<file path="src/rtl/mux_4to1_rr_arbiter_pkg.sv">
// Shared types, sizes and the rotate/priority-find helper for the round-robin mux arbiter.
// Optional lock feature is controlled by the MUXARB_LOCK_EN macro in the interface and top.
package mux_arb_pkg;

  localparam int unsigned NUM_REQ = 4;
  localparam int unsigned IDX_W   = 2;

  typedef enum logic [0:0] {
    IDLE,
    GRANT
  } state_e;

  typedef struct packed {
    logic             found;
    logic [IDX_W-1:0] idx;
  } pick_t;

  // Searches ptr, ptr+1, ... modulo NUM_REQ; descending loop so the lowest offset wins.
  function automatic pick_t rr_pick(input logic [NUM_REQ-1:0] req,
                                    input logic [IDX_W-1:0]   ptr);
    pick_t            res;
    logic [IDX_W-1:0] idx;
    res = '0;
    for (int i = NUM_REQ - 1; i >= 0; i--) begin
      idx = ptr + IDX_W'(i);
      if (req[idx]) begin
        res.found = 1'b1;
        res.idx   = idx;
      end
    end
    return res;
  endfunction

  function automatic logic [NUM_REQ-1:0] onehot(input logic [IDX_W-1:0] idx);
    return NUM_REQ'(1) << idx;
  endfunction

endpackage

</file>
<file path="src/rtl/mux_4to1_rr_arbiter_if.sv">
// Request/grant bus plus the shared 4:1 mux data lines; MUXARB_LOCK_EN adds the lock input.
interface mux_arb_if
  import mux_arb_pkg::*;
  ();

  logic [NUM_REQ-1:0] req;
  logic [NUM_REQ-1:0] gnt;
  logic               s0;
  logic               s1;
  logic               busy;
  logic               i0;
  logic               i1;
  logic               i2;
  logic               i3;
  logic               y;

`ifdef MUXARB_LOCK_EN
  logic               lock;

  modport master (
    output req, lock, i0, i1, i2, i3,
    input  gnt, s0, s1, busy, y
  );

  modport slave (
    input  req, lock, i0, i1, i2, i3,
    output gnt, s0, s1, busy, y
  );
`else
  modport master (
    output req, i0, i1, i2, i3,
    input  gnt, s0, s1, busy, y
  );

  modport slave (
    input  req, i0, i1, i2, i3,
    output gnt, s0, s1, busy, y
  );
`endif

endinterface

</file>
<file path="src/rtl/mux_4to1_rr_arbiter_rr_pick.sv">
// Combinational round-robin pick: first set request at or after the priority pointer.
module mux_arb_rr_pick
  import mux_arb_pkg::*;
(
  input  logic [NUM_REQ-1:0] i_req,
  input  logic [IDX_W-1:0]   i_ptr,
  output logic               o_found,
  output logic [IDX_W-1:0]   o_idx
);

  pick_t w_pick;

  assign w_pick  = rr_pick(i_req, i_ptr);
  assign o_found = w_pick.found;
  assign o_idx   = w_pick.idx;

endmodule

</file>
<file path="src/rtl/mux_4to1_rr_arbiter.sv">
// Round-robin arbiter owning the select lines of a shared 4:1 single-bit mux.
// Define MUXARB_LOCK_EN to add a lock input that suppresses burst-expiry release.
module mux_4to1_rr_arbiter
  import mux_arb_pkg::*;
#(
  parameter int unsigned MAX_BURST = 8
) (
  input  logic     clk,
  input  logic     rst,
  mux_arb_if.slave bus
);

  localparam int unsigned      CntW   = $clog2(MAX_BURST) + 1;
  localparam logic [CntW-1:0]  CntMax = CntW'(MAX_BURST - 1);

  state_e             r_state;
  logic [NUM_REQ-1:0] r_gnt;
  logic [IDX_W-1:0]   r_sel;
  logic [CntW-1:0]    r_cnt;
  logic [IDX_W-1:0]   r_ptr;

  state_e             w_state_nxt;
  logic [NUM_REQ-1:0] w_gnt_nxt;
  logic [IDX_W-1:0]   w_sel_nxt;
  logic [CntW-1:0]    w_cnt_nxt;
  logic [IDX_W-1:0]   w_ptr_nxt;

  logic [NUM_REQ-1:0] w_pick_req;
  logic               w_found;
  logic [IDX_W-1:0]   w_pick_idx;
  logic               w_own_req;
  logic               w_lock;
  logic               w_hold;
  logic [NUM_REQ-1:0] w_din;

`ifdef MUXARB_LOCK_EN
  assign w_lock = bus.lock;
`else
  assign w_lock = 1'b0;
`endif

  // Masking the owner makes any contender win a release; in IDLE r_gnt is zero.
  assign w_pick_req = bus.req & ~r_gnt;
  assign w_own_req  = |(bus.req & r_gnt);
  assign w_hold     = w_own_req && ((r_cnt != CntMax) || w_lock);

  mux_arb_rr_pick u_pick (
    .i_req   (w_pick_req),
    .i_ptr   (r_ptr),
    .o_found (w_found),
    .o_idx   (w_pick_idx)
  );

  always_comb begin
    w_state_nxt = r_state;
    w_gnt_nxt   = r_gnt;
    w_sel_nxt   = r_sel;
    w_cnt_nxt   = r_cnt;
    w_ptr_nxt   = r_ptr;

    unique case (r_state)
      IDLE: begin
        if (w_found) begin
          w_state_nxt = GRANT;
          w_gnt_nxt   = onehot(w_pick_idx);
          w_sel_nxt   = w_pick_idx;
          w_cnt_nxt   = '0;
          w_ptr_nxt   = w_pick_idx + IDX_W'(1);
        end else begin
          w_gnt_nxt   = '0;
        end
      end

      GRANT: begin
        if (w_hold) begin
          // Saturates at CntMax only when lock keeps the tenure alive.
          if (r_cnt != CntMax) begin
            w_cnt_nxt = r_cnt + CntW'(1);
          end
        end else if (w_found) begin
          w_gnt_nxt   = onehot(w_pick_idx);
          w_sel_nxt   = w_pick_idx;
          w_cnt_nxt   = '0;
          w_ptr_nxt   = w_pick_idx + IDX_W'(1);
        end else if (w_own_req) begin
          w_cnt_nxt   = '0;
        end else begin
          w_state_nxt = IDLE;
          w_gnt_nxt   = '0;
        end
      end

      default: begin
        w_state_nxt = IDLE;
        w_gnt_nxt   = '0;
      end
    endcase
  end

  always_ff @(posedge clk) begin
    if (rst) begin
      r_state <= IDLE;
      r_gnt   <= '0;
      r_sel   <= '0;
      r_cnt   <= '0;
      r_ptr   <= '0;
    end else begin
      r_state <= w_state_nxt;
      r_gnt   <= w_gnt_nxt;
      r_sel   <= w_sel_nxt;
      r_cnt   <= w_cnt_nxt;
      r_ptr   <= w_ptr_nxt;
    end
  end

  assign w_din    = {bus.i3, bus.i2, bus.i1, bus.i0};
  assign bus.gnt  = r_gnt;
  assign bus.s1   = r_sel[1];
  assign bus.s0   = r_sel[0];
  assign bus.busy = |r_gnt;
  assign bus.y    = w_din[r_sel];

endmodule
</file>
<file path="src/flat_wrapper.sv">
// flat-port wrapper written by rule: the top's interface ports become plain ports
module mux_4to1_rr_arbiter_flat import mux_arb_pkg::*;
#(
  parameter int unsigned MAX_BURST = 8
)
  (clk, rst, bus_req, bus_i0, bus_i1, bus_i2, bus_i3, bus_gnt, bus_s0, bus_s1, bus_busy, bus_y);
  mux_arb_if bus_i ();
  input  logic clk;
  input  logic rst;
  input wire logic [$bits(bus_i.req)-1:0] bus_req;
  input wire logic [$bits(bus_i.i0)-1:0] bus_i0;
  input wire logic [$bits(bus_i.i1)-1:0] bus_i1;
  input wire logic [$bits(bus_i.i2)-1:0] bus_i2;
  input wire logic [$bits(bus_i.i3)-1:0] bus_i3;
  output wire logic [$bits(bus_i.gnt)-1:0] bus_gnt;
  output wire logic [$bits(bus_i.s0)-1:0] bus_s0;
  output wire logic [$bits(bus_i.s1)-1:0] bus_s1;
  output wire logic [$bits(bus_i.busy)-1:0] bus_busy;
  output wire logic [$bits(bus_i.y)-1:0] bus_y;
  assign bus_i.req = bus_req;
  assign bus_i.i0 = bus_i0;
  assign bus_i.i1 = bus_i1;
  assign bus_i.i2 = bus_i2;
  assign bus_i.i3 = bus_i3;
  assign bus_gnt = bus_i.gnt;
  assign bus_s0 = bus_i.s0;
  assign bus_s1 = bus_i.s1;
  assign bus_busy = bus_i.busy;
  assign bus_y = bus_i.y;
  mux_4to1_rr_arbiter #(.MAX_BURST(MAX_BURST)) u_core (.clk(clk), .rst(rst), .bus(bus_i));
endmodule
</file>
<file path="config.mk">
export PLATFORM = asap7
export DESIGN_NAME = mux_4to1_rr_arbiter_flat
export DESIGN_NICKNAME = d
export VERILOG_FILES = /design/src/rtl/mux_4to1_rr_arbiter_pkg.sv /design/src/rtl/mux_4to1_rr_arbiter_if.sv /design/src/rtl/mux_4to1_rr_arbiter_rr_pick.sv /design/src/rtl/mux_4to1_rr_arbiter.sv /design/src/flat_wrapper.sv
export SDC_FILE = /design/constraint.sdc
export NUM_CORES = 1
export LEC_CHECK = 0
export ABC_CLOCK_PERIOD_IN_PS = 917
export BUFFER_PORTS_ARGS = -buffer_cell BUFx2_ASAP7_75t_R
export CAP_MARGIN = 40
export CORE_UTILIZATION = 42
export CORNER = WC
export CTS_BUF_LIST = BUFx2_ASAP7_75t_R
export CTS_CLUSTER_DIAMETER = 20
export DETAILED_ROUTE_END_ITERATION = 6
export PLACE_DENSITY_LB_ADDON = 0.25
export SLEW_MARGIN = 20
export SYNTH_ARGS = -nofsm -noshare
export SYNTH_HDL_FRONTEND = slang
export SYNTH_SLANG_ARGS = --single-unit
export TNS_END_PERCENT = 50
</file>
<file path="constraint.sdc">
# times in ps, capacitances in fF
create_clock -name clk -period 917 [get_ports clk]
set_input_delay 137.55 -clock clk [delete_from_list [all_inputs] [get_ports clk]]
set_output_delay 137.55 -clock clk [all_outputs]
set_load 10 [all_outputs]
</file>
==> results of run 1 <==
==> power by group <==
| group | switching, W | leakage [nW] | internal [W] |
|---|---|---|---|
| Sequential | 0.00000405 | 35.3 | 0.0000194 |
| Combinational | 0.0000291 | 112 | 0.0000181 |
| Clock | 0.00000413 | 3.77 | 0.00000344 |
==> final timing paths <==
kind / slack (ps) / endpoint / start
max: 445 / bus_y / u_core.r_sel[1]
min: 81 / u_core.r_cnt[2] / u_core.r_cnt[2]
max reg2reg: 477 / u_core.r_ptr[1] / u_core.bus.gnt[2]
min reg2reg: 81 / u_core.r_cnt[2] / u_core.r_cnt[2]
==> cells in the mapped netlist <==
library cell / instances / area share
OA21x2_ASAP7_75t_R: 7 / 0.061
AO221x1_ASAP7_75t_R: 1 / 0.012
OR2x2_ASAP7_75t_R: 5 / 0.037
OA211x2_ASAP7_75t_R: 4 / 0.040
INVx1_ASAP7_75t_R: 10 / 0.037
BUFx5_ASAP7_75t_R: 1 / 0.0099
NOR2x1_ASAP7_75t_R: 4 / 0.030
AO21x1_ASAP7_75t_R: 5 / 0.037
NOR3x1_ASAP7_75t_R: 1 / 0.014
INVx2_ASAP7_75t_R: 3 / 0.015
OA221x2_ASAP7_75t_R: 1 / 0.020
AND4x2_ASAP7_75t_R: 1 / 0.0099
AO22x2_ASAP7_75t_R: 1 / 0.012
AND2x2_ASAP7_75t_R: 8 / 0.059
BUFx2_ASAP7_75t_R: 3 / 0.019
AND3x1_ASAP7_75t_R: 2 / 0.015
OR4x1_ASAP7_75t_R: 1 / 0.0087
AOI22x1_ASAP7_75t_R: 3 / 0.037
AO221x2_ASAP7_75t_R: 1 / 0.014
BUFx6f_ASAP7_75t_R: 1 / 0.012
OAI22x1_ASAP7_75t_R: 1 / 0.012
NAND2x1_ASAP7_75t_R: 9 / 0.067
OR3x1_ASAP7_75t_R: 6 / 0.044
AOI221x1_ASAP7_75t_R: 1 / 0.017
DFFHQNx1_ASAP7_75t_R: 13 / 0.32
AOI21x1_ASAP7_75t_R: 4 / 0.040
==> cells in the final DEF, fill, tap and decap left out <==
| cell | count |
|---|---|
| OR4x1_ASAP7_75t_R | 1 |
| AND4x2_ASAP7_75t_R | 1 |
| DFFHQNx1_ASAP7_75t_R | 13 |
| OA221x2_ASAP7_75t_R | 1 |
| OA21x2_ASAP7_75t_R | 7 |
| AND2x2_ASAP7_75t_R | 8 |
| INVx1_ASAP7_75t_R | 10 |
| NAND2x1_ASAP7_75t_R | 9 |
| AO22x2_ASAP7_75t_R | 1 |
| NOR3x1_ASAP7_75t_R | 1 |
| AO221x2_ASAP7_75t_R | 1 |
| OR2x2_ASAP7_75t_R | 5 |
| OAI22x1_ASAP7_75t_R | 1 |
| AO221x1_ASAP7_75t_R | 1 |
| AO21x1_ASAP7_75t_R | 5 |
| AOI21x1_ASAP7_75t_R | 4 |
| AOI221x1_ASAP7_75t_R | 1 |
| AOI22x1_ASAP7_75t_R | 3 |
| BUFx2_ASAP7_75t_R | 21 |
| OR3x1_ASAP7_75t_R | 6 |
| INVx2_ASAP7_75t_R | 3 |
| OA211x2_ASAP7_75t_R | 4 |
| AND3x1_ASAP7_75t_R | 2 |
| NOR2x1_ASAP7_75t_R | 4 |
==> registers in the layout, summed over array words and instances, names as in the netlist <==
register	flops
u_core.bus.gnt	4
u_core.r_cnt	4
u_core.r_ptr	2
u_core.r_sel	2
u_core.r_state	1
==> layer usage <==
metal | GRT usage | wire length, µm
M2 | 0.107 | 79
M3 | 0.107 | 99
M4 | 0.0179 | 13
M5 | 0.0266 | 8
M6 | 0 | 0
M7 | 0 | 0
==> kinds of logic (layout without fill, tap and decap cells) <==
group | Yosys count | after routing | synth area share
AND/OR/NAND/NOR | 37 | 37 | 0.284
buffers and inverters | 18 | 34 | 0.0927
AO/OA/AOI/OAI | 29 | 29 | 0.302
flip-flops | 13 | 13 | 0.321
==> final cells by class <==
cell class                      count  area share
Multi-Input combinational cell     66       0.495
Sequential cell                    13       0.272
Timing Repair Buffer               17      0.0888
Tap cell                           38      0.0794
Inverter                           13      0.0439
Clock buffer                        4      0.0209
==> per-stage QoR <==
stage	utilization	area, µm²
2_1_floorplan	-	11.8
3_3_place_gp	0.508	13.7
3_5_place_dp	0.508	13.7
4_1_cts	0.519	14.0
5_1_grt	0.519	14.0
6_report	0.519	14.0
==> results.cfg, run 1 <==
[sta]
period_share = 0.515
timing_max_transition_violations_final = 0
max_freq_mhz = 2120
tightest_slew_ps = 123
setup-violations-final = 0
grt_setup_unrepaired = no
finalHoldViolations = 0
setup_tns_ps = 0
worst_clock_skew_ps = 4.28
max-slew-margin-rel = 0.615
final_critical_path_setup_slack_ps = 445
fin_hold_ws_ps = 81.5
final.min_clock_period_ps = 472

[synthesis]
netlist_instances = 97
ys_ff_latch = 13
synth.cell_area_um2 = 11.8
synthesis.nets = 107
yosys_warnings = 1
ys_seq_area_frac = 0.321
synth_cell_types = 26
postSynthAreaPerCell_um2 = 0.122

[grt]
gr-total-overflow = 0
global_route_wire_length_before_repair_um = 354
grtUsageTotal = 0.0527
grt_pass1_vias = 874
maximum_number_of_pins_on_one_net_before_global_route_repair = 8

[clock_tree]
tritoncts = built
clock_root_buffer_master = BUFx2_ASAP7_75t_R
insertion_delay_ps = 61
postCtsSetupBuffers = 0
ctsLongestPathBuffers = 2
cts_htree_levels = 1
number_of_buffers_created_by_cts = 3
clkSlewWorstSetupHoldPaths_ps = 37
cts_sinks = 13
post_cts_resize_count = 0
ctsHoldBuffers = 0

[routing]
final_antenna_net_count = 0
drt_pass1_iterations = 2
route.detailed.vias_per_inst = 5.74
route.detailed.wl_per_inst_um = 1.33
detailroute.via_count = 866
route.final.wire_length_um = 201
detail_route.iter0.violations = 18
detail_route.drc_violations = 0

[setup_path]
path_delay_family = flip-flops
endpoint_kind = output port
r2r.worst_path.cells = 6
cp-start-kind = register
critical_path.cell_chain = AND2x2 > AO21x1 > OR2x2 > OA21x2 > BUFx2
worst_ep_required_time_ps = 779
crit_cells = 5
cp_data_arrival_time_ps = 335
cp_peak_stage_delay_ps = 89
critical_path.n_buffers_inverters = 1
critical_path.max_fanout = 3
worst_path_max_delay_cell = DFFHQNx1_ASAP7_75t_R
worst-setup-path-type = register to output port

[place]
buffer_ports.inserted = 17
dpl.hpwl_um = 169
dp.cells = 147
detailedPlace.worstSlack_ps = 429
place_congestion = 0.459

[finish]
diodes_inserted = 0
final_net_count = 124
fillCellCount = 170
area.sequential_um2 = 3.79
area_of_combinational_cells_with_multiple_inputs_um2 = 6.91
flow.area_growth_from_synthesis_pct = 18.3
layoutNonFillerInstCount = 151
share_of_layout_cells_above_drive_strength_1 = 0.460

[hold_path]
worst_hold_path.num_cells = 1
worstHoldPathType = register to register

[pwr]
power_density_nw_per_um2 = 5620
fin_total_pwr_w = 0.0000784
static-leakage-power_nw = 151
power.ir.vdd_worst_uv = 2260

[floorplan]
core.rowCount = 19
die_area_um2 = 53.3
die_height_um = 7.30
coreArea_um2 = 26.9
boundaryPins = 18
floorplan.initialDensity = 0.439
die-width_um = 7.30

[outcome]
run_status = finished, final reports clean

[run]
cap_viol_max_count = 0
No activity file was read; power rests on OpenSTA's default activity.
==> inputs of run 2 (changes only) <==
Settings changed: ABC_AREA set to 1, ABC_CLOCK_PERIOD_IN_PS 917 to 462.
Clock period 917 ps to 462 ps, I/O delays scaled along.
==> run 2 against run 1 <==
Against the previous run:
- register-to-register slack got worse by 460 ps
- cell count rose by 43%
- wire length rose by 54%
- clock-buffer cell count did not move
- flip-flop and latch count did not move
- critical endpoint is now u_core.r_sel[1]
- critical path depth rose by 4
==> results.cfg, run 2 <==
[clock_tree]
number_of_buffers_created_by_cts = 3
clkSlewWorstSetupHoldPaths_ps = 35
clock_root_buffer_master = BUFx2_ASAP7_75t_R
ctsLongestPathBuffers = 2
cts_sinks = 13
tritoncts = built
insertion_delay_ps = 60
ctsHoldBuffers = 0
cts_htree_levels = 1

[sta]
max-slew-margin-rel = 0.575
period_share = 0.955
timing_max_transition_violations_final = 0
setup_tns_ps = 0
max_freq_mhz = 2270
grt_setup_unrepaired = no
worst_clock_skew_ps = 4.19
finalHoldViolations = 0
final.min_clock_period_ps = 441
setup-violations-final = 0
tightest_slew_ps = 136

[setup_path]
critical_path.reg2reg.startpoint = u_core.bus.gnt[0]
cp_data_arrival_time_ps = 481
timing.reg2reg.setup_slack_ps = 21
worst_ep_required_time_ps = 501
cp-start-kind = register
endpoint_kind = register
worst-setup-path-type = register to register
critical_path.max_fanout = 5
worstReg2RegEnd = u_core.r_sel[1]
r2r.worst_path.cells = 9

[hold_path]
origin_of_the_worst_min_delay_path = rst
worstHoldPathType = input port to register
timing.hold.worst_endpoint = u_core.r_sel[0]
worst_hold_path.num_cells = 2

[pwr]
power.ir.vdd_worst_uv = 3240
power_switching_w = 0.000149
pwr-share-comb = 0.764
static-leakage-power_nw = 208
netSwitchingFraction = 0.568
power_density_nw_per_um2 = 13200
intPower_w = 0.000113
power_frac_clock = 0.056
power.share.sequential = 0.180

[synthesis]
synth_largest_type_area_fraction = 0.226
postSynthAreaPerCell_um2 = 0.116
ys_seq_area_frac = 0.226
synth_cell_types = 26
ys_async_sr_fraction = 0
synth_top_cell_by_area = DFFHQNx1_ASAP7_75t_R
synthesis.nets = 154
synth.top_cells.by_count = 25 x AOI21x1_ASAP7_75t_R, 20 x OAI21x1_ASAP7_75t_R, 17 x INVx1_ASAP7_75t_R, 17 x NAND2x1_ASAP7_75t_R, 13 x DFFHQNx1_ASAP7_75t_R
ys_ff_latch = 13
yosys_warnings = 1
synth.cell_area_um2 = 16.7
synthMostInstantiatedCell = AOI21x1_ASAP7_75t_R
netlist_instances = 144
ys.flop_type = DFFHQNx1_ASAP7_75t_R
synth.top_cells.by_area = DFFHQNx1_ASAP7_75t_R 23%, AOI21x1_ASAP7_75t_R 17%, OAI21x1_ASAP7_75t_R 14%

[finish]
flow.area_growth_from_synthesis_pct = 18.6
layout_common_cells = 28 x BUFx2_ASAP7_75t_R, 25 x AOI21x1_ASAP7_75t_R, 20 x OAI21x1_ASAP7_75t_R
final_core_utilization = 0.510
share_of_layout_cells_above_drive_strength_1 = 0.324
final_net_count = 181
diodes_inserted = 0
leading_cell_type_in_the_layout_fill_and_taps_excluded = BUFx2_ASAP7_75t_R

[routing]
detailroute.via_count = 1227
route.layer.m2.wl_um = 116
m4RoutedLength_um = 17
drt_pass1_iterations = 2
detail_route.drc_violations = 0
route.detailed.wl_per_inst_um = 1.44
route.final.wire_length_um = 310
final_antenna_net_count = 0
route.detailed.vias_per_inst = 5.68
detail_route.iter0.violations = 7
routed-wl-m3_um = 168

[floorplan]
floorplan.initialDensity = 0.430
core.rowCount = 23
die-width_um = 8.31
boundaryPins = 18
coreArea_um2 = 38.9
die_area_um2 = 69.1
die_height_um = 8.31

[grt]
grt_util_m4 = 0.0165
grtUsageTotal = 0.0606
gr-usage-m2 = 0.122
gr_peak_layer = M3
grt_pass1_vias = 1248
m3_track_utilization_from_global_routing = 0.135
global_route_wire_length_before_repair_um = 532
gr-total-overflow = 0
maximum_number_of_pins_on_one_net_before_global_route_repair = 14

[outcome]
run_status = finished, final reports clean

[place]
place_congestion = 0.512
dpl.hpwl_um = 273
buffer_ports.inserted = 17

[run]
cap_viol_max_count = 0
## run 2: power by group through the flow
stage | Sequential [W] | Combinational (W) | Clock (W)
finish | 0.0000471 | 0.000201 | 0.0000147
global route | 0.0000475 | 0.000211 | 0.0000160
CTS | 0.0000471 | 0.000201 | 0.0000151
detailed placement | 0.0000483 | 0.000200 | 0
global placement | 0.0000481 | 0.000199 | 0
floorplan | 0.0000480 | 0.000177 | 0
## run 2: worst max path at each step
stage / from / cells past startpoint / slack [ps] / endpoint
after floorplan: u_core.bus.gnt[1] / 8 / 16 / u_core.r_ptr[1]
after global placement: u_core.bus.gnt[0] / 9 / 27 / u_core.r_ptr[1]
after detailed placement: u_core.bus.gnt[0] / 9 / 20 / u_core.r_ptr[1]
after CTS: u_core.bus.gnt[0] / 9 / 19 / u_core.r_sel[1]
after global routing: u_core.bus.gnt[0] / 9 / 3 / u_core.r_ptr[1]
final: u_core.bus.gnt[0] / 9 / 21 / u_core.r_sel[1]
## run 2: cell families (layout without fill, tap and decap cells)
kind of cell / after synthesis / after routing / synth area share
AOI/OAI and AO/OA: 59 / 59 / 0.407
xor gates and xnor gates: 2 / 2 / 0.0192
buffers and inverters: 28 / 54 / 0.101
DFF: 13 / 13 / 0.226
and+or+nand+nor: 42 / 42 / 0.247
## run 2: metrics by stage
step	setup slack (ps)	hold WS, ps	instances	cell area [µm²]	power (W)
finish	20.8	23.9	216	19.8	0.000263
global route	3.19	19.5	216	19.8	0.000275
CTS	19.1	22.3	213	19.6	0.000263
detailed placement	20.5	91.4	209	19.3	0.000248
global placement	26.7	92.2	209	19.3	0.000247
floorplan	15.6	60.6	144	16.7	0.000226
## run 2: metal layers
layer  part of all wire  up-vias
M4                0.055       13
M2                 0.37      640
M6                    0        0
M1                    -      529
M3                 0.54       45
M5                0.026        0
M7                    0        -
## run 2: layout make-up
type                       count  area (µm²)
sequential                    13        3.79
fill                         209        19.1
clock buffer                   4       0.292
multi-input combinational    103        11.3
tap                           46        1.34
timing repair buffer          25        1.90
inverter                      25        1.27
## run 2: worst max-delay path: stages (launching register included)
cell                  delay (ps)
DFFHQNx1_ASAP7_75t_R         107
INVx3_ASAP7_75t_R             30
OAI21x1_ASAP7_75t_R           39
NAND2x1_ASAP7_75t_R           41
NAND2x2_ASAP7_75t_R           35
NOR2x2_ASAP7_75t_R            32
AOI21x1_ASAP7_75t_R           49
INVx3_ASAP7_75t_R             27
AO21x1_ASAP7_75t_R            40
AOI21x1_ASAP7_75t_R           18
## run 2: timing repair
item,in CTS,in global routing
endpoints found under the setup margin,0,2
resized for setup,0,0
hold endpoints to repair,0,0
setup buffers,0,3
==> inputs of run 3 (changes only) <==
Settings changed: SYNTH_HIERARCHICAL set to 1, SYNTH_MINIMUM_KEEP_SIZE set to 0.
==> run 3 against run 2 <==
Against the previous run:
- the flow now finishes with violations (negative setup slack)
- via count increased by 2.8%
- clock skew grew 0.85 ps
- clock-buffer cell count is the same
- synthesized cell count fell by 2.8%
- non-clock buffer count up 20
- global-route usage decreased by 0.49 points
- critical path type unchanged
- largest cell class unchanged
- largest power group unchanged
- highest routed layer unchanged
==> results.cfg, run 3 <==
[hold_path]
origin_of_the_worst_min_delay_path = rst
worst_hold_path.num_cells = 2
worstHoldPathType = input port to register
timing.hold.worst_endpoint = u_core/r_sel[0]

[pwr]
power.ir.vdd_worst_uv = 3700
fin_total_pwr_w = 0.000285
power_density_nw_per_um2 = 12900
static-leakage-power_nw = 261

[routing]
drt_pass1_iterations = 2
detail_route.drc_violations = 0
detailroute.via_count = 1261
detail_route.iter0.violations = 13
route.detailed.vias_per_inst = 5.39
routed-wl-m3_um = 152
route.layer.m2.wl_um = 97
m4RoutedLength_um = 14
route.detailed.wl_per_inst_um = 1.21
route.final.wire_length_um = 283
final_antenna_net_count = 0

[finish]
area_of_combinational_cells_with_multiple_inputs_um2 = 11.6
final_net_count = 199
post_route_cell_area_um2 = 22.1
leading_cell_type_in_the_layout_fill_and_taps_excluded = BUFx2_ASAP7_75t_R
layoutNonFillerInstCount = 234
area.sequential_um2 = 3.79
fillCellCount = 225
share_of_layout_cells_above_drive_strength_1 = 0.505
diodes_inserted = 0
flow.area_growth_from_synthesis_pct = 29.7
layout_common_cells = 42 x BUFx2_ASAP7_75t_R, 14 x AOI21x1_ASAP7_75t_R, 13 x OAI21x1_ASAP7_75t_R, 13 x DFFHQNx1_ASAP7_75t_R

[setup_path]
worstReg2RegEnd = u_core/bus.gnt[3]
critical_path.max_fanout = 5
worst-setup-path-type = register to register
critical_path.reg2reg.startpoint = u_core/r_ptr[0]
r2r.worst_path.cells = 12
cp-start-kind = register
endpoint_kind = register
worst_ep_required_time_ps = 504
timing.reg2reg.setup_slack_ps = -7
cp_data_arrival_time_ps = 511

[place]
dp.cells = 222
buffer_ports.inserted = 17
place_congestion = 0.504
placement.cell_area_um2 = 21.1
dpl.hpwl_um = 244

[synthesis]
ys.flop_type = DFFHQNx1_ASAP7_75t_R
ys_async_sr_fraction = 0
synthesis.nets = 150
synth.top_cells.by_area = DFFHQNx1_ASAP7_75t_R 22%, AOI21x1_ASAP7_75t_R 9.6%, OAI21x1_ASAP7_75t_R 8.9%
synth.top_cells.by_count = 15 x INVx1_ASAP7_75t_R, 14 x AOI21x1_ASAP7_75t_R, 13 x DFFHQNx1_ASAP7_75t_R, 13 x OAI21x1_ASAP7_75t_R, 11 x NAND2x1_ASAP7_75t_R
postSynthAreaPerCell_um2 = 0.122
ys_ff_latch = 13
synth.cell_area_um2 = 17.0
synth_largest_type_area_fraction = 0.222
netlist_instances = 140
yosys_warnings = 34
synth_cell_types = 26
synthMostInstantiatedCell = INVx1_ASAP7_75t_R
synth_top_cell_by_area = DFFHQNx1_ASAP7_75t_R
ys_seq_area_frac = 0.222

[sta]
timing_max_transition_violations_final = 0
max-slew-margin-rel = 0.725
fin_hold_ws_ps = 46.9
worst_clock_skew_ps = 5.04
setup-violations-final = 2
period_share = 1.01
final_critical_path_setup_slack_ps = -6.81
tightest_slew_ps = 88.0
grt_setup_unrepaired = yes
setup_tns_ps = -8.82
max_freq_mhz = 2130
finalHoldViolations = 0
final.min_clock_period_ps = 469

[floorplan]
die_height_um = 8.37
die_area_um2 = 70.1
boundaryPins = 18
coreArea_um2 = 39.2
die-width_um = 8.37
floorplan.initialDensity = 0.434
core.rowCount = 23

[run]
cap_viol_max_count = 0

[outcome]
run_status = finished with violations
failed_checks = negative setup slack

[clock_tree]
clkSlewWorstSetupHoldPaths_ps = 38
ctsHoldBuffers = 0
ctsLongestPathBuffers = 2
cts_htree_levels = 1
number_of_buffers_created_by_cts = 3
clock_root_buffer_master = BUFx2_ASAP7_75t_R
tritoncts = built
cts_sinks = 13
insertion_delay_ps = 61

[grt]
grtUsageTotal = 0.0556
gr-total-overflow = 0
global_route_wire_length_before_repair_um = 500
grt_pass1_vias = 1244
maximum_number_of_pins_on_one_net_before_global_route_repair = 11
==> run 3: final cells by class <==
class | count | area share
multi-input combinational | 100 | 0.526
sequential | 13 | 0.172
timing repair buffer | 45 | 0.158
inverter | 25 | 0.0673
tap | 46 | 0.0607
clock buffer | 4 | 0.0132
timing repair inverter | 1 | 0.00264
==> run 3: repair_timing <==
action,4_1_cts,5_1_grt
endpoints found under the setup margin,3,8
setup buffers,6,0
cloned,1,1
gates resized for setup,2,2
pin swaps,4,5
==> run 3: worst max path at each step <==
stage	startpoint	to	slack, ps	cells after the start
after floorplan	u_core/bus.gnt[2]	u_core/bus.gnt[3]	-7	12
after global placement	u_core/r_ptr[0]	u_core/bus.gnt[3]	-5	12
after detailed placement	u_core/r_ptr[0]	u_core/bus.gnt[3]	-11	12
after CTS	u_core/r_ptr[0]	u_core/bus.gnt[3]	-8	12
after global routing	u_core/r_ptr[0]	u_core/bus.gnt[3]	-20	12
final	u_core/r_ptr[0]	u_core/bus.gnt[3]	-7	12
==> run 3: cells by family after synthesis <==
family	count (synthesis)	synth area share
compound gates	42	0.287
xor+xnor	1	0.00941
buf+inv	28	0.111
flops	13	0.222
simple gates	56	0.370
==> run 3: where the power goes <==
group | internal, W | total, W | switching [W]
combinational | 0.0000933 | 0.000225 | 0.000131
sequential | 0.0000398 | 0.0000448 | 0.00000497
clock | 0.00000683 | 0.0000152 | 0.00000836
==> run 3: through the flow <==
stage / worst slack [ps] / utilization
finish: -6.81 / 0.563
floorplan: -6.81 / -
global route: -19.7 / 0.563
detailed placement: -10.9 / 0.538
global placement: -4.52 / 0.538
CTS: -7.66 / 0.560
==> run 3: layer usage <==
layer	global-route usage	up-vias	part of all wire
M5	0.0235	0	0.064
M2	0.113	648	0.34
M1	-	547	-
M6	0	0	0
M4	0.0121	20	0.049
M7	0	-	0
M3	0.121	46	0.54
==> run 3: critical path: stages (launching register included) <==
cell and delay, ps:
DFFHQNx1_ASAP7_75t_R 102, INVx2_ASAP7_75t_R 36, BUFx3_ASAP7_75t_R 34, AND2x4_ASAP7_75t_R 28
NOR2x1_ASAP7_75t_R 20, AND2x4_ASAP7_75t_R 37, AOI21x1_ASAP7_75t_R 21, NAND2x1_ASAP7_75t_R 21
NAND2x2_ASAP7_75t_R 26, INVx2_ASAP7_75t_R 17, OR3x1_ASAP7_75t_R 50, AO21x1_ASAP7_75t_R 39
AOI21x1_ASAP7_75t_R 18
